## src/rtl/dir_arbiter.sv

```systemverilog
// dir_arbiter
//   Shares the single directory lookup/update port among NUM_REQ coherence
//   requesters. One transaction is in flight at a time and requesters are
//   picked round-robin. A requester may take an address lock with a lookup
//   and release it with an update to the same address. While the lock is
//   held, only the owner is served.
//
// Ports
//   clk, rst_n                     clock, asynchronous active-low reset
//   rq_valid/rq_is_update/rq_lock  per-requester request, op and lock flag
//   rq_addr/rq_state/rq_presence/rq_tip  per-requester address and payload
//                                  (slice i belongs to requester i)
//   rq_ready                       one-hot accept pulse (ISSUE cycle)
//   rsp_valid, rsp_*               one-hot lookup result pulse and shared data
//   upd_done                       one-hot update-complete pulse
//   lookup_*/update_*              request side of the directory port
//   lookup_valid/lookup_*_state/update_done  response side of the directory port
//   busy                           transaction in flight
//   lock_timeout                   pulse: lock forcibly released
//   rsp_timeout                    pulse: directory did not answer in time
module dir_arbiter #(
  parameter int unsigned NUM_REQ      = 2,
  parameter int unsigned LOCK_TIMEOUT = 64,
  parameter int unsigned RSP_TIMEOUT  = 8
) (
  input  logic                    clk,
  input  logic                    rst_n,
  input  logic [NUM_REQ-1:0]      rq_valid,
  input  logic [NUM_REQ-1:0]      rq_is_update,
  input  logic [NUM_REQ-1:0]      rq_lock,
  input  logic [NUM_REQ*64-1:0]   rq_addr,
  input  logic [NUM_REQ*3-1:0]    rq_state,
  input  logic [NUM_REQ*2-1:0]    rq_presence,
  input  logic [NUM_REQ*2-1:0]    rq_tip,
  output logic [NUM_REQ-1:0]      rq_ready,
  output logic [NUM_REQ-1:0]      rsp_valid,
  output logic [2:0]              rsp_state,
  output logic [1:0]              rsp_presence,
  output logic [1:0]              rsp_tip,
  output logic [NUM_REQ-1:0]      upd_done,
  output logic                    lookup_req,
  output logic [63:0]             lookup_addr,
  output logic                    update_req,
  output logic [63:0]             update_addr,
  output logic [2:0]              update_state,
  output logic [1:0]              update_presence,
  output logic [1:0]              update_tip_state,
  input  logic                    lookup_valid,
  input  logic [2:0]              lookup_state,
  input  logic [1:0]              lookup_presence,
  input  logic [1:0]              lookup_tip_state,
  input  logic                    update_done,
  output logic                    busy,
  output logic                    lock_timeout,
  output logic                    rsp_timeout
);

  localparam int unsigned IW  = $clog2(NUM_REQ);
  localparam int unsigned LTW = $clog2(LOCK_TIMEOUT + 1);
  localparam int unsigned RTW = $clog2(RSP_TIMEOUT + 1);

  typedef enum logic [1:0] {IDLE, ISSUE, WAIT, RESP} state_t;

  state_t          state_q, state_d;

  logic [IW-1:0]   rr_q;
  logic [IW-1:0]   own_q;
  logic            op_upd_q;
  logic            op_lock_q;
  logic [63:0]     addr_q;
  logic [2:0]      st_q;
  logic [1:0]      pres_q;
  logic [1:0]      tip_q;

  logic [2:0]      res_state_q;
  logic [1:0]      res_pres_q;
  logic [1:0]      res_tip_q;

  logic            lock_held_q;
  logic [IW-1:0]   lock_owner_q;
  logic [63:0]     lock_addr_q;
  logic [LTW-1:0]  lock_timer_q;
  logic [RTW-1:0]  wait_cnt_q;

  logic [63:0]     addr_arr [NUM_REQ];
  logic [2:0]      st_arr   [NUM_REQ];
  logic [1:0]      pres_arr [NUM_REQ];
  logic [1:0]      tip_arr  [NUM_REQ];

  logic [NUM_REQ-1:0] own_oh;
  logic [NUM_REQ-1:0] eligible;
  logic [IW-1:0]      win_idx;
  logic               win_found;
  logic               got_rsp;
  logic               lock_acquire;
  logic               lock_refresh;
  logic               lock_release;
  logic               lock_expire;
  logic               lock_active;

  for (genvar g = 0; g < NUM_REQ; g++) begin : g_unpack
    assign addr_arr[g] = rq_addr[g*64 +: 64];
    assign st_arr[g]   = rq_state[g*3 +: 3];
    assign pres_arr[g] = rq_presence[g*2 +: 2];
    assign tip_arr[g]  = rq_tip[g*2 +: 2];
  end

  function automatic logic [IW-1:0] wrap_idx(input int unsigned v);
    return IW'(v % NUM_REQ);
  endfunction

  assign own_oh  = NUM_REQ'(1) << own_q;
  assign got_rsp = op_upd_q ? update_done : lookup_valid;

  // Lock events are all resolved in the RESP cycle of the owning transaction.
  assign lock_acquire = (state_q == RESP) && !op_upd_q && op_lock_q && !lock_held_q;
  assign lock_refresh = (state_q == RESP) && !op_upd_q && op_lock_q && lock_held_q &&
                        (own_q == lock_owner_q);
  assign lock_release = (state_q == RESP) && op_upd_q && lock_held_q &&
                        (own_q == lock_owner_q) && (addr_q == lock_addr_q);
  // A refresh or a proper release in the expiry cycle wins over the timeout.
  assign lock_expire  = lock_held_q && !lock_refresh && !lock_release &&
                        (lock_timer_q == LTW'(LOCK_TIMEOUT - 1));
  // Arbitration treats an expiring lock as already gone.
  assign lock_active  = lock_held_q && !lock_expire;

  always_comb begin
    eligible = rq_valid;
    if (lock_active) begin
      eligible = rq_valid & (NUM_REQ'(1) << lock_owner_q);
    end
  end

  // First eligible requester at or after the rr pointer, wrapping.
  always_comb begin
    win_found = 1'b0;
    win_idx   = '0;
    for (int unsigned i = 0; i < NUM_REQ; i++) begin
      if (!win_found && eligible[wrap_idx(32'(rr_q) + i)]) begin
        win_found = 1'b1;
        win_idx   = wrap_idx(32'(rr_q) + i);
      end
    end
  end

  always_ff @(posedge clk or negedge rst_n) begin
    if (!rst_n) begin
      state_q <= IDLE;
    end else begin
      state_q <= state_d;
    end
  end

  always_comb begin
    state_d     = state_q;
    rq_ready    = '0;
    rsp_valid   = '0;
    upd_done    = '0;
    lookup_req  = 1'b0;
    update_req  = 1'b0;
    rsp_timeout = 1'b0;
    case (state_q)
      IDLE: begin
        if (win_found) state_d = ISSUE;
      end
      ISSUE: begin
        rq_ready   = own_oh;
        lookup_req = !op_upd_q;
        update_req = op_upd_q;
        state_d    = WAIT;
      end
      WAIT: begin
        if (got_rsp) begin
          state_d = RESP;
        end else if (wait_cnt_q == RTW'(RSP_TIMEOUT - 1)) begin
          rsp_timeout = 1'b1;
          state_d     = IDLE;
        end
      end
      RESP: begin
        if (op_upd_q) upd_done  = own_oh;
        else          rsp_valid = own_oh;
        state_d = IDLE;
      end
      default: state_d = IDLE;
    endcase
  end

  always_ff @(posedge clk or negedge rst_n) begin
    if (!rst_n) begin
      rr_q         <= '0;
      own_q        <= '0;
      op_upd_q     <= 1'b0;
      op_lock_q    <= 1'b0;
      addr_q       <= '0;
      st_q         <= '0;
      pres_q       <= '0;
      tip_q        <= '0;
      res_state_q  <= '0;
      res_pres_q   <= '0;
      res_tip_q    <= '0;
      wait_cnt_q   <= '0;
      lock_held_q  <= 1'b0;
      lock_owner_q <= '0;
      lock_addr_q  <= '0;
      lock_timer_q <= '0;
    end else begin
      // Request registers change only on a grant so the directory port
      // keeps its last value while idle.
      if (state_q == IDLE && win_found) begin
        own_q     <= win_idx;
        op_upd_q  <= rq_is_update[win_idx];
        op_lock_q <= rq_lock[win_idx];
        addr_q    <= addr_arr[win_idx];
        st_q      <= st_arr[win_idx];
        pres_q    <= pres_arr[win_idx];
        tip_q     <= tip_arr[win_idx];
        rr_q      <= wrap_idx(32'(win_idx) + 32'd1);
      end

      if (state_q == WAIT) wait_cnt_q <= wait_cnt_q + RTW'(1);
      else                 wait_cnt_q <= '0;

      if (state_q == WAIT && !op_upd_q && lookup_valid) begin
        res_state_q <= lookup_state;
        res_pres_q  <= lookup_presence;
        res_tip_q   <= lookup_tip_state;
      end

      if (lock_acquire) begin
        lock_held_q  <= 1'b1;
        lock_owner_q <= own_q;
        lock_addr_q  <= addr_q;
        lock_timer_q <= '0;
      end else if (lock_refresh) begin
        lock_timer_q <= '0;
      end else if (lock_release || lock_expire) begin
        lock_held_q  <= 1'b0;
        lock_timer_q <= '0;
      end else if (lock_held_q) begin
        lock_timer_q <= lock_timer_q + LTW'(1);
      end
    end
  end

  assign lookup_addr      = addr_q;
  assign update_addr      = addr_q;
  assign update_state     = st_q;
  assign update_presence  = pres_q;
  assign update_tip_state = tip_q;
  assign rsp_state        = res_state_q;
  assign rsp_presence     = res_pres_q;
  assign rsp_tip          = res_tip_q;
  assign busy             = (state_q != IDLE);
  assign lock_timeout     = lock_expire;

endmodule

```

## config.mk

```make
export PLATFORM = ihp-sg13g2
export DESIGN_NAME = dir_arbiter
export DESIGN_NICKNAME = d
export VERILOG_FILES = /design/src/rtl/dir_arbiter.sv
export SDC_FILE = /design/constraint.sdc
export NUM_CORES = 1
export LEC_CHECK = 0
export ABC_AREA = 1
export BUFFER_PORTS_ARGS = -buffer_cell sg13g2_buf_2
export CAP_MARGIN = 20
export CORE_MARGIN = 35
export CORE_UTILIZATION = 28
export CTS_CLUSTER_SIZE = 8
export DETAILED_ROUTE_END_ITERATION = 6
export PLACE_DENSITY = 0.49
export REMOVE_ABC_BUFFERS = 1
export SETUP_SLACK_MARGIN = 0.2
export SLEW_MARGIN = 20
export SYNTH_ARGS = -nofsm -noshare
export SYNTH_HDL_FRONTEND = slang
export SYNTH_SLANG_ARGS = --single-unit
```

## constraint.sdc

```tcl
create_clock -name clk -period 3.1 [get_ports clk]
set_clock_uncertainty 0.15 [all_clocks]
set_input_delay 0.31 -clock clk [delete_from_list [all_inputs] [get_ports clk]]
set_output_delay 0.31 -clock clk [all_outputs]
set_load 0.01 [all_outputs]
```

# ---- After elaboration in Yosys (flattened, before gate mapping)
# Index checks and enable logic that the tools add are counted.
dict set report totals {
  reg_bits 161
  out_inout_bits 153
  word_cells 117
}
dict set report op_classes {
  n_addsub 4
  magnitude_cmp 4
  n_eq_ne 10
  n_shift 2
  mux 48
  bitwise 2
  reduce_logical 30
}
# op count
set ops {}
lappend ops {{$mux 64} 3}
lappend ops {{$eq 64x64->1} 1}
lappend ops {{$mux 2} 15}
lappend ops {{$mux 7} 4}
lappend ops {{$mux 1} 21}
lappend ops {{$logic_and 1x1->1} 17}
lappend ops {{$mux 3} 3}
lappend ops {{$pmux 2 s4} 1}
lappend ops {{$add 7x1->7 const B} 1}
lappend ops {{$eq 7x6->1 const B} 1}
lappend ops {{$logic_not 1->1} 6}
lappend ops {{$lt 1x2->1 const B} 3}
lappend ops {{$add 4x1->4 const B} 1}
lappend ops {{$eq 2x2->1 const B} 2}
lappend ops {{$eq 4x3->1 const B} 1}
lappend ops {{$mux 4} 1}
lappend ops {{$ne 2x2->1 const B} 2}
lappend ops {{$reduce_and 2->1} 2}
lappend ops {{$reduce_bool 2->1} 2}
lappend ops {{$reduce_bool 4->1} 1}
lappend ops {{$shl 1x1->2 const A} 2}
lappend ops {{$ne 3x3->1 const B} 1}
lappend ops {{$add 1x1->1 const B} 2}
lappend ops {{$and 2x2->2} 1}
lappend ops {{other kinds (6)} 6}

# ---- Depth between registers and ports, before layout
# Gate-level depths: netlist (run 1).
dict set report logic_depth {
  ltp_word 22
  depth_mapped 20
  mapped_depth_nobuf 17
}

# ---- Worst setup path after synthesis (run 1)
# No wires, ideal clock.
dict set report synth_timing {
  path_kind {register to register}
  from {register addr_q[47], in the netlist lookup_addr[47]}
  to {register st_q[2], in the netlist update_state[2]}
  arrival_ns 1.412
  required_time_ns 2.832
  setup_slack_ns 1.420
  stages_incl_launch_ff 20
  period_less_slack_ns 1.680
  path_cell_list {dfrbpq_1 > inv_2 > nand2_1 > nand2_1 > nor2b_1 > nand2_1 > nor3_1 > nand2_1 > nor2b_1 > nand2_2 > nand2_2 > nand3_1 > nand3_1 > nand3_1 > buf_4 > buf_16 > buf_16 > nor2b_2 > nor2_2 > nand2_2}
}
dict set report synth_between {
  elab_chain_cells 18
  elab_cells_between_ends 23
  cone_classes {1 x eq/ne; 12 x mux; 1 x bitwise; 9 x reduce/logical}
}
# element line_no
set synth_rtl {}
lappend synth_rtl {{start: declaration} 70} ;# logic [63:0] addr_q;
lappend synth_rtl {{start signal: assignment} 214} ;# addr_q <= addr_arr[win_idx];
lappend synth_rtl {{$eq 64x64->1 *} 120} ;# (own_q == lock_owner_q) && (addr_q == lock_addr_q);
lappend synth_rtl {{$logic_and 1x1->1 *} 120}
lappend synth_rtl {{$logic_not 1->1 *} 122} ;# assign lock_expire = lock_held_q && !lock_refresh && !lock_release &&
lappend synth_rtl {{$logic_and 1x1->1 * (2 in a row)} 122}
lappend synth_rtl {{$logic_not 1->1 *} 125} ;# assign lock_active = lock_held_q && !lock_expire;
lappend synth_rtl {{$logic_and 1x1->1 *} 125}
lappend synth_rtl {{$mux 2 *} 129} ;# if (lock_active) begin
lappend synth_rtl {{$mux 1 (not written as such) (2 in a row)} 139} ;# if (!win_found && eligible[wrap_idx(32'(rr_q) + i)]) begin
lappend synth_rtl {{$mux 1} 139}
lappend synth_rtl {{$logic_not 1->1} 139}
lappend synth_rtl {{$logic_and 1x1->1} 139}
lappend synth_rtl {{$mux 1} 139}
lappend synth_rtl {{$not 1->2 (not written as such)} 215} ;# st_q <= st_arr[win_idx];
lappend synth_rtl {{$mux 3 (not written as such) (3 in a row)} 215}
lappend synth_rtl {{end signal: assignment} 215}
lappend synth_rtl {{end: declaration} 71} ;# logic [2:0] st_q;
# Every way passes the cells marked *; elsewhere a longest branch is shown, timed or not. The select of a mux whose other input is x is not followed.
# A chain may end at the register's enable or synchronous reset.

# ---- Worst setup path after layout (run 1)
dict set report layout_timing {
  from {register addr_q[19], in the netlist lookup_addr[19]}
  to {register addr_q[1], in the netlist lookup_addr[1]}
}
dict set report layout_between {
  elab_chain_cells 18
  elab_cells_between_ends 23
  cone_classes {1 x eq/ne; 12 x mux; 1 x bitwise; 9 x reduce/logical}
}
# element line_no
set layout_rtl {}
lappend layout_rtl {{$eq 64x64->1 *} 120}
lappend layout_rtl {{$logic_and 1x1->1 *} 120}
lappend layout_rtl {{$logic_not 1->1 *} 122}
lappend layout_rtl {{$logic_and 1x1->1 * (2 in a row)} 122}
lappend layout_rtl {{$logic_not 1->1 *} 125}
lappend layout_rtl {{$logic_and 1x1->1 *} 125}
lappend layout_rtl {{$mux 2 *} 129}
lappend layout_rtl {{$mux 1 (not written as such) (2 in a row)} 139}
lappend layout_rtl {{$mux 1} 139}
lappend layout_rtl {{$logic_not 1->1} 139}
lappend layout_rtl {{$logic_and 1x1->1} 139}
lappend layout_rtl {{$mux 1} 139}
lappend layout_rtl {{$not 1->2 (not written as such)} 214}
lappend layout_rtl {{$mux 64 (not written as such) (3 in a row)} 214}
# Marked as above.

==> results_dict.tcl, run 1 <==
set metrics [dict create \
    status "finished, violations left" \
    violations "max-fanout violations" \
    reg2reg_depth 25 \
    synth_comb_area_leader "simple AND/OR/NAND/NOR gates" \
    cts_buffers 49 \
    clock_path_buffers 3 \
    worstSetupEndpoint "lookup_addr[1]$_DFFE_PN0P_" \
    drt-initial-drc-count 329 \
    finalSetupTns_ns 0 \
    synth_cells 1168 \
    final_area_um2 22600 \
    power_per_cell_area_nw_per_um2 471 \
    vias 8539 \
    clk_latency_ns 0.38 \
    layout_common_cells "buf_2, nand2_1, dfrbpq_1" \
    coreArea_um2 59500 \
    wirelength_um 50000 \
    finalHoldViolations 0 \
    grt_max_degree 17 \
    clkTransAtPathRegs_ns 0.03 \
    cts_tree "built" \
    drv_slew 0 \
    p_leak_nw 2450 \
    htreeDepth 5 \
    final_nets 1805 \
    netlist_area_um2 16900 \
    grt_usage_pct 6.35 \
    ys.flop_type "dfrbpq_1" \
    ctsRootBufferMaster "buf_8" \
    crit_path_end_kind "register" \
    port_buffers 311 \
    wl_per_cell_um 30.4 \
    startpoint "lookup_addr[19]$_DFFE_PN0P_" \
    worstSetupPathType "register to register" \
    syn_to_final_growth_pct 33.1 \
    die_height_um 316 \
    synth_top_area_cell "dfrbpq_1" \
    postSynthAreaPerCell_um2 14.5 \
    worstPathArrival_ns 2.77 \
    dpl.cell_count 1467 \
    fmax_mhz 376 \
    fin_crit_sh_pct 85.7 \
    ys_types 28 \
    design.portCount 312 \
    vias_per_cell 5.19 \
    crit-reg2reg-launch "lookup_addr[19]$_DFFE_PN0P_" \
    synth-simple-area-share_pct 33.6 \
    drv_fanout 1 \
    required_ns 3.21 \
    gp_congestion 0.583 \
    drtPass1Iterations 4 \
    r2r_end "lookup_addr[1]$_DFFE_PN0P_" \
    fin_crit_ns 2.66 \
    die_w_um 316 \
    antenna_found_initial 0 \
    hold_ws_ns 0.0378 \
    rows 64 \
    crit_fanout 8 \
    ys_seq_area_share_pct 46.5 \
    yosysTopAreaCellShare_pct 46.5 \
    synth_compound_area_share_pct 5.00 \
    overflow 0 \
    cts_num_sinks 161 \
    grt_pass1_vias 9003 \
    n_tap_cell 0 \
    place.detailed.hpwl_um 41000 \
    hold_class "primary input to register" \
    grt_pass1_wl_um 69800 \
    route.antenna.remaining_nets 0 \
    antennaDiodeCount 0 \
    initial_utilization_pct 28.5 \
    route.detailed.drc 0 \
    synthMuxAreaShare_pct 0.856 \
    peakVddDrop_mv 6.11 \
    fin_cells 1645 \
    synth.area.top_cells "dfrbpq_1, nand2_1, nor2_1, nor2b_2, nand3_1" \
    slew_headroom_pct 81.2 \
    cp-start-kind "register" \
    r2r_slack_ns 0.44 \
    yosysWarnings 1 \
    synth_xor_area_share_pct 1.80 \
    maxCapViolCount 0 \
    drive_above_1_share_pct 32.3 \
    layout_commonest_cell "buf_2" \
    dieArea_um2 99900 \
    synth_seq_cells 161 \
    worst_pin_slew_ns 0.472 \
    final-setup-viol-count 0 \
    placed_area_um2 19100 \
    rsz0062_at_grt "no" \
]
## per-stage QoR
step | utilization [%] | power [mW] | worst slack [ns]
global route | 37.9 | 11.3 | 0.158
CTS | 37.5 | 10.7 | 0.213
global placement | 32.1 | 8.15 | 0.539
finish | 37.9 | 10.6 | 0.443
detailed placement | 32.1 | 8.18 | 0.526
floorplan | - | 6.60 | -0.795
## registers in the layout, summed over array words and instances, names as in the netlist
| register | count |
|---|---|
| lock_owner_q | 1 |
| op_upd_q | 1 |
| lock_addr_q | 64 |
| own_q | 1 |
| op_lock_q | 1 |
| rsp_tip | 2 |
| state_q | 2 |
| lock_held_q | 1 |
| rsp_state | 3 |
| lookup_addr | 64 |
| update_tip_state | 2 |
| update_state | 3 |
| rsp_presence | 2 |
| rr_q | 1 |
| update_presence | 2 |
| lock_timer_q | 7 |
| wait_cnt_q | 4 |
## how the worst min path moves through the flow
| stage | cells after the start | slack (ns) | end | startpoint |
|---|---|---|---|---|
| global route | 4 | 0.0001 | lookup_addr[22]$_DFFE_PN0P_ | rq_addr[86] |
| CTS | 4 | 0.0003 | lookup_addr[53]$_DFFE_PN0P_ | rq_addr[117] |
| global placement | 1 | 0.11 | wait_cnt_q[0]$_DFF_PN0_ | wait_cnt_q[0]$_DFF_PN0_ |
| detailed placement | 1 | 0.11 | wait_cnt_q[0]$_DFF_PN0_ | wait_cnt_q[0]$_DFF_PN0_ |
| finish | 4 | 0.04 | lookup_addr[22]$_DFFE_PN0P_ | rq_addr[86] |
| floorplan | 1 | 0.1 | wait_cnt_q[0]$_DFF_PN0_ | wait_cnt_q[0]$_DFF_PN0_ |
## cells in the mapped netlist (all sizes together) (9+ instances only)
| master | n |
|---|---|
| buf | 115 |
| dfrbpq | 161 |
| inv | 110 |
| nand2 | 245 |
| nand3 | 82 |
| nor2 | 219 |
| nor2b | 90 |
| nor3 | 12 |
| o21ai | 80 |
| xnor2 | 12 |
| xor2 | 9 |
## worst max-delay path, stage by stage, from the launching register on
cell and delay [ns]:
dfrbpq_1 0.22, xor2_1 0.12, nor3_1 0.25, nand3_1 0.20, nor3_2 0.13, nand2_2 0.07
nand2_2 0.04, nand3_1 0.11, nand2_2 0.06, a21oi_2 0.14, buf_1 0.11, buf_1 0.07
buf_1 0.06, buf_1 0.06, buf_1 0.07, buf_1 0.07, buf_1 0.07, buf_1 0.06
buf_1 0.06, buf_1 0.07, buf_1 0.07, buf_1 0.06, buf_1 0.06, buf_1 0.06
nand3_1 0.04, nand2_2 0.06
## cell type report
type	count	area, um2
flip-flops and latches	161	7890
inverters	110	626
clock buffers	49	1500
fillers	3866	36900
multi-input cells	782	7010
clock inverters	1	5.44
repair buffers	542	5510
## routing by layer
metal   GRT usage (%)  routed length, um  vias up
Metal1              -                  -     4640
Metal2           15.5              26700     3825
Metal3           10.4              22700       74
Metal4              0                582        0
Metal5              0                  0        -
## cell families after synthesis
group,Yosys count
buffers and inverters,225
xor gates and xnor gates,21
and+or+nand+nor,661
DFF,161
muxes,8
AOI/OAI and AO/OA,92
## power by group
| group | switching (mW) | internal (mW) | total, mW |
|---|---|---|---|
| logic | 2.01 | 1.71 | 3.72 |
| clock network | 0.720 | 1.53 | 2.25 |
| registers | 0.525 | 4.12 | 4.64 |
| total | 3.25 | 7.36 | 10.6 |
## timing repair
action                                 CTS  global route
setup endpoints to repair                0            16
gates resized for setup                  0             6
endpoints found under the hold margin   80             6
setup buffers                            0            20
hold buffers                           102             6
Power figures use the tool's default switching activity.
==> inputs of run 2 (changes only) <==
--- a/config.mk
+++ b/config.mk
@@ -5,7 +5,6 @@
 export SDC_FILE = /design/constraint.sdc
 export NUM_CORES = 1
 export LEC_CHECK = 0
-export ABC_AREA = 1
 export BUFFER_PORTS_ARGS = -buffer_cell sg13g2_buf_2
 export CAP_MARGIN = 20
 export CORE_MARGIN = 35
==> run 2 against run 1 <==
  * The run still ends with max-fanout violations unresolved
  * Power shrank 1.1%
  * Synthesized cell count shrank 20%
  * Critical path depth shrank 17
  * Die area shrank 1.7%
  * Combinational power shrank 9.9%
  * Critical path type is now register to output port
  * Critical endpoint is now lock_timeout
  * Largest power group unchanged
==> results_dict.tcl, run 2 <==
set metrics [dict create \
    status "finished, violations left" \
    violations "max-fanout violations" \
    grt_max_degree 17 \
    dieArea_um2 98100 \
    maxCapViolCount 0 \
    route.detailed.drc 0 \
    ys_top_cells_by_count "dfrbpq_1, o21ai_1, nand4_1" \
    p_clk_share_pct 21.3 \
    final-seq-area_um2 7890 \
    grt_pass1_wl_um 69700 \
    n_tap_cell 0 \
    slew_headroom_pct 82.9 \
    cts_num_sinks 161 \
    cp-start-kind "register" \
    critical-path-max-stage-delay_ns 0.27 \
    peakVddDrop_mv 10.2 \
    vias 7991 \
    drv_slew 0 \
    rsz0062_at_grt "no" \
    cp_slowest_cell "dfrbpq_1" \
    fin_crit_ns 2.56 \
    crit_fanout 8 \
    p_leak_nw 2460 \
    worst_pin_slew_ns 0.429 \
    synth.area.top_cells "dfrbpq_1, o21ai_1, mux2_1, nand4_1, a21o_1" \
    drtPass1Iterations 5 \
    cts_resized 0 \
    layout_commonest_cell "buf_2" \
    power_per_cell_area_nw_per_um2 516 \
    crit_path_end_kind "output port" \
    coreArea_um2 57800 \
    clock_path_buffers 3 \
    multi_input_area_um2 7000 \
    ctsRootBufferMaster "buf_8" \
    rows 63 \
    worstPathArrival_ns 2.10 \
    route.antenna.remaining_nets 0 \
    finalHoldViolations 0 \
    dpl.cell_count 1227 \
    fin_cells 1284 \
    critPathTopFamily "simple AND/OR/NAND/NOR gates" \
    place.detailed.hpwl_um 41600 \
    final-setup-viol-count 0 \
    cts_tree "built" \
    fin_crit_sh_pct 82.7 \
    synth_top_area_cell "dfrbpq_1" \
    drive_above_1_share_pct 28.6 \
    switchingPower_mw 3.14 \
    synth_seq_cells 161 \
    grt_pass1_vias 8556 \
    clkTransAtPathRegs_ns 0.03 \
    wirelength_um 49700 \
    ys_types 30 \
    fill_cells 3756 \
    layout_common_cells "buf_2, dfrbpq_1, o21ai_1" \
    yosysWarnings 1 \
    design.portCount 312 \
    die_height_um 313 \
    hold_class "primary input to register" \
    overflow 0 \
    vias_per_cell 6.22 \
    initial_utilization_pct 28.6 \
    cts_buffers 49 \
    fin_util_pct 35.1 \
    worst-path-buf-inv 1 \
    drt-initial-drc-count 401 \
    antennaDiodeCount 0 \
    placed_area_um2 18700 \
    synth.most_common_cell "dfrbpq_1" \
    die_w_um 313 \
    yosysTopAreaCellShare_pct 47.6 \
    ys.flop_type "dfrbpq_1" \
    syn_to_final_growth_pct 22.7 \
    antenna_found_initial 0 \
    hold_buffers 7 \
    gp_congestion 0.584 \
    final_nets 1444 \
    netlist_area_um2 16600 \
    path_cells "xnor2_1, nand4_1, nor4_1, and4_1, nand2_1, and3_1, and2_1, buf_2" \
    wl_per_cell_um 38.7 \
    post-cts-setup-buffer-count 0 \
    grt_usage_pct 6.44 \
    internal_power_mw 7.35 \
    required_ns 2.64 \
    swShare_pct 29.9 \
    fmax_mhz 390 \
    r2r_slack_ns 0.54 \
    drv_fanout 1 \
    postSynthAreaPerCell_um2 17.8 \
    synth_cells 929 \
    pwr-share-seq_pct 46.8 \
    clk_latency_ns 0.37 \
    htreeDepth 5 \
    ys_seq_area_share_pct 47.6 \
    p_comb_share_pct 31.9 \
    port_buffers 311 \
    worstSetupPathType "register to output port" \
    final_area_um2 20300 \
]
-- run 2: worst register-to-register path, stage by stage, from the launching register on --
cell      delay [ns]
dfrbpq_1        0.27
xnor2_1         0.27
nand4_1         0.20
nor4_1          0.19
and4_1          0.27
a21o_1          0.36
buf_1           0.23
buf_1           0.20
nand4_1         0.14
o21ai_1         0.07
a21o_1          0.09
-- run 2: cells by family (layout without fill, tap and decap cells) --
group                     Yosys count  after routing  synth area share [%]
AOI/OAI and AO/OA                 245            245                  15.2
buffers and inverters             152            507                  10.2
DFF                               161            161                  47.6
xor gates and xnor gates           54             54                  4.73
and+or+nand+nor                   245            245                  14.5
muxes                              72             72                  7.88
-- run 2: path summary, 6_finish.rpt --
check                                            startpoint                             end  cells after the start
min in group asynchronous                             rst_n     lookup_addr[30]$_DFFE_PN0P_                      2
worst min register to register  lock_timer_q[6]$_DFFE_PN0P_     lock_timer_q[6]$_DFFE_PN0P_                      1
max in group asynchronous                             rst_n     lookup_addr[29]$_DFFE_PN0P_                      4
worst max register to register     lock_owner_q$_DFFE_PN0P_  update_presence[1]$_DFFE_PN0P_                     10
worst max-delay path               lock_owner_q$_DFFE_PN0P_                    lock_timeout                      8
worst min-delay path                            rq_state[0]     update_state[0]$_DFFE_PN0P_                      4
-- run 2: routing by layer --
layer	up-vias	global-route usage [%]	wire length, um
Metal1	4139	-	-
Metal2	3726	14.8	25300
Metal3	124	11.1	23400
Metal4	2	0.202	1010
Metal5	-	0	4
-- run 2: power groups by stage --
stage | Sequential (mW) | Clock, mW | Combinational [mW]
after detailed placement | 4.96 | 0 | 3.39
final | 4.91 | 2.24 | 3.35
after CTS | 4.94 | 2.27 | 3.41
after global routing | 5.04 | 2.35 | 3.71
after floorplan | 4.89 | 0 | 1.77
after global placement | 4.94 | 0 | 3.39
-- run 2: through the flow --
| step | setup WS [ns] | hold WS (ns) | power, mW | TNS (ns) |
|---|---|---|---|---|
| 6_report | 0.535 | 0.0365 | 10.5 | 0 |
| 3_3_place_gp | 0.592 | 0.131 | 8.33 | 0 |
| 4_1_cts | 0.510 | 0.000881 | 10.6 | 0 |
| 5_1_grt | 0.338 | 0.00229 | 11.1 | 0 |
| 2_1_floorplan | -0.628 | 0.117 | 6.66 | -51.41 |
| 3_5_place_dp | 0.571 | 0.132 | 8.35 | 0 |
-- run 2: cell type report --
type	count	area share, %
Sequential cell	161	38.8
Multi-Input combinational cell	616	34.4
Timing Repair Buffer	446	19.0
Clock buffer	49	7.40
Inverter	11	0.295
Clock inverter	1	0.0268
==> inputs of run 3 (changes only) <==
--- a/config.mk
+++ b/config.mk
@@ -5,6 +5,7 @@
 export SDC_FILE = /design/constraint.sdc
 export NUM_CORES = 1
 export LEC_CHECK = 0
+export ABC_AREA = 1
 export BUFFER_PORTS_ARGS = -buffer_cell sg13g2_buf_2
 export CAP_MARGIN = 20
 export CORE_MARGIN = 35
==> constraint.sdc (replaced) <==
create_clock -name clk -period 2.55 [get_ports clk]
set_clock_uncertainty 0.15 [all_clocks]
set_input_delay 0.255 -clock clk [delete_from_list [all_inputs] [get_ports clk]]
set_output_delay 0.255 -clock clk [all_outputs]
set_load 0.01 [all_outputs]
==> run 3 against run 2 <==
  * The flow still finishes with violations (max-fanout violations)
  * Die area rose by 1.8%
  * Hold slack improved by 0.0025 ns
  * Cell area rose by 15%
  * Setup slack got worse by 0.13 ns
  * Clock power is 23% higher
  * Register-to-register slack worse by 0.13 ns
  * Non-clock buffer count is 125 higher
  * Power up 22%
  * Core utilization is 4.0 points higher
  * Final cell count up 30%
  * Combinational power grew 31%
  * Sequential share of layout area shrank 4.9 points
==> results_dict.tcl, run 3 (same netlist as run 1, synthesis figures left out) <==
set metrics [dict create \
    status "finished, violations left" \
    violations "max-fanout violations" \
    final_nets 1834 \
    overflow 0 \
    syn_to_final_growth_pct 37.4 \
    use_metal4_pct 0.0427 \
    layout_commonest_cell "buf_2" \
    antenna_found_initial 0 \
    worstSetupPathType "register to register" \
    clock_path_buffers 3 \
    route.detailed.drc 0 \
    fmax_mhz 465 \
    grt_pass1_vias 9367 \
    peakVddDrop_mv 9.85 \
    grt_usage_pct 6.54 \
    hold_ws_ns 0.0389 \
    fin_crit_sh_pct 84.2 \
    cp-start-kind "register" \
    power_per_cell_area_nw_per_um2 550 \
    min_path_cells 4 \
    antennaDiodeCount 0 \
    cts_tree "built" \
    wl_per_cell_um 30.5 \
    grt_max_degree 17 \
    drtPass1Iterations 4 \
    r2r_slack_ns 0.40 \
    die_w_um 316 \
    r2r_end "lookup_addr[48]$_DFFE_PN0P_" \
    n_tap_cell 0 \
    clk_latency_ns 0.38 \
    worst_pin_slew_ns 0.446 \
    pwr-share-seq_pct 44.2 \
    grt_util_metal2_pct 15.9 \
    crit_fanout 6 \
    layout_common_cells "buf_2, nand2_1, dfrbpq_1" \
    min_from "rq_addr[105]" \
    fin_crit_ns 2.15 \
    worstPathArrival_ns 2.25 \
    maxCapViolCount 0 \
    p_leak_nw 2420 \
    crit_path_end_kind "register" \
    cts_buffers 49 \
    rsz0062_at_grt "no" \
    route.antenna.remaining_nets 0 \
    critical-path-max-stage-delay_ns 0.23 \
    grt_use_metal3_pct 10.7 \
    switchingPower_mw 3.98 \
    required_ns 2.66 \
    grt_pass1_wl_um 72000 \
    drt-initial-drc-count 318 \
    p_clk_share_pct 21.5 \
    clkTransAtPathRegs_ns 0.03 \
    cts_num_sinks 161 \
    drive_above_1_share_pct 33.6 \
    drv_slew 0 \
    reg2reg_depth 19 \
    htreeDepth 5 \
    wirelength_um 51000 \
    grt_most_used_layer "Metal2" \
    path_common_cell "nand2_1" \
    port_buffers 311 \
    die_height_um 316 \
    vias_per_cell 5.22 \
    cp_slowest_cell "dfrbpq_1" \
    fin_cells 1674 \
    place.detailed.hpwl_um 41300 \
    dieArea_um2 99900 \
    fin_util_pct 39.2 \
    min_to "lookup_addr[41]$_DFFE_PN0P_" \
    vias 8734 \
    fill_cells 3797 \
    dpl.cell_count 1468 \
    hold_class "primary input to register" \
    worst-path-buf-inv 4 \
    internal_power_mw 8.82 \
    design.portCount 312 \
    p_comb_share_pct 34.3 \
    final-setup-viol-count 0 \
    critPathTopFamily "simple AND/OR/NAND/NOR gates" \
    swShare_pct 31.1 \
    slew_headroom_pct 82.2 \
    drv_fanout 1 \
    crit-reg2reg-launch "lookup_addr[8]$_DFFE_PN0P_" \
    rows 64 \
    initial_utilization_pct 28.5 \
    coreArea_um2 59500 \
    path_cells "inv_2, nand2_1, nand2_1, nor2_1, nand2_1, nor3_2, nand2_1, nor2b_1, nand2_2, nand2_2, nand3_1, nand3_1, nand3_1, buf_8, buf_4, buf_1, nor2b_2, nor2_2, nand2_1" \
    finalHoldViolations 0 \
    ctsRootBufferMaster "buf_8" \
    gp_congestion 0.578 \
]
[run 3: worst max path at each step]
stage | start | to | cells past startpoint
2_1_floorplan | lookup_addr[47]$_DFFE_PN0P_ | lookup_addr[30]$_DFFE_PN0P_ | 16
3_3_place_gp | lookup_addr[27]$_DFFE_PN0P_ | lookup_addr[55]$_DFFE_PN0P_ | 20
3_5_place_dp | lookup_addr[27]$_DFFE_PN0P_ | lookup_addr[24]$_DFFE_PN0P_ | 20
4_1_cts | op_upd_q$_DFFE_PN0P_ | update_presence[1]$_DFFE_PN0P_ | 18
5_1_grt | lookup_addr[34]$_DFFE_PN0P_ | lookup_addr[17]$_DFFE_PN0P_ | 19
6_report | lookup_addr[8]$_DFFE_PN0P_ | lookup_addr[48]$_DFFE_PN0P_ | 19
[run 3: layer usage]
metal	vias up	routed length (um)
Metal4	0	793
Metal3	106	22900
Metal5	-	0
Metal1	4699	-
Metal2	3929	27300
[run 3: power groups by stage]
stage          clock network, mW  registers (mW)  logic, mW
2_1_floorplan                  0            5.72       2.31
3_3_place_gp                   0            5.68       4.27
3_5_place_dp                   0            5.70       4.28
4_1_cts                     2.80            5.68       4.44
5_1_grt                     2.91            5.79       4.97
6_report                    2.75            5.66       4.39
[run 3: per-stage QoR]
stage | worst slack (ns) | total power [mW] | instance area [um2] | setup TNS [ns]
finish | 0.402 | 12.8 | 23300 | 0
global route | 0.195 | 13.7 | 23300 | 0
CTS | 0.218 | 12.9 | 23100 | 0
detailed placement | 0.121 | 9.99 | 19100 | 0
global placement | 0.209 | 9.95 | 19100 | 0
floorplan | -1.34 | 8.03 | 15500 | -114.40
[run 3: area by class of cell]
cell class / count / area, um2 / area share (%)
Multi-Input combinational cell: 782 / 7030 / 30.2
Inverter: 110 / 628 / 2.69
Clock buffer: 49 / 1500 / 6.46
Sequential cell: 161 / 7900 / 33.9
Clock inverter: 1 / 5.44 / 0.0234
Timing Repair Buffer: 571 / 6230 / 26.7
[run 3: worst register-to-register path, stage delays in order, from the launching register on]
cell,delay (ns)
dfrbpq_1,0.23
inv_2,0.06
nand2_1,0.04
nand2_1,0.06
nor2_1,0.07
nand2_1,0.08
nor3_2,0.17
nand2_1,0.08
nor2b_1,0.09
nand2_2,0.09
nand2_2,0.05
nand3_1,0.10
nand3_1,0.08
nand3_1,0.14
buf_8,0.14
buf_4,0.10
buf_1,0.11
nor2b_2,0.11
nor2_2,0.05
nand2_1,0.03
[run 3: timing repair]
action                                  in CTS  in global routing
setup buffers                                0                  3
endpoints found under the setup margin      37                 73
pin swaps                                    0                  4
gates resized for setup                      2                 35
hold endpoints to repair                    80                  1
hold buffers                               152                  1
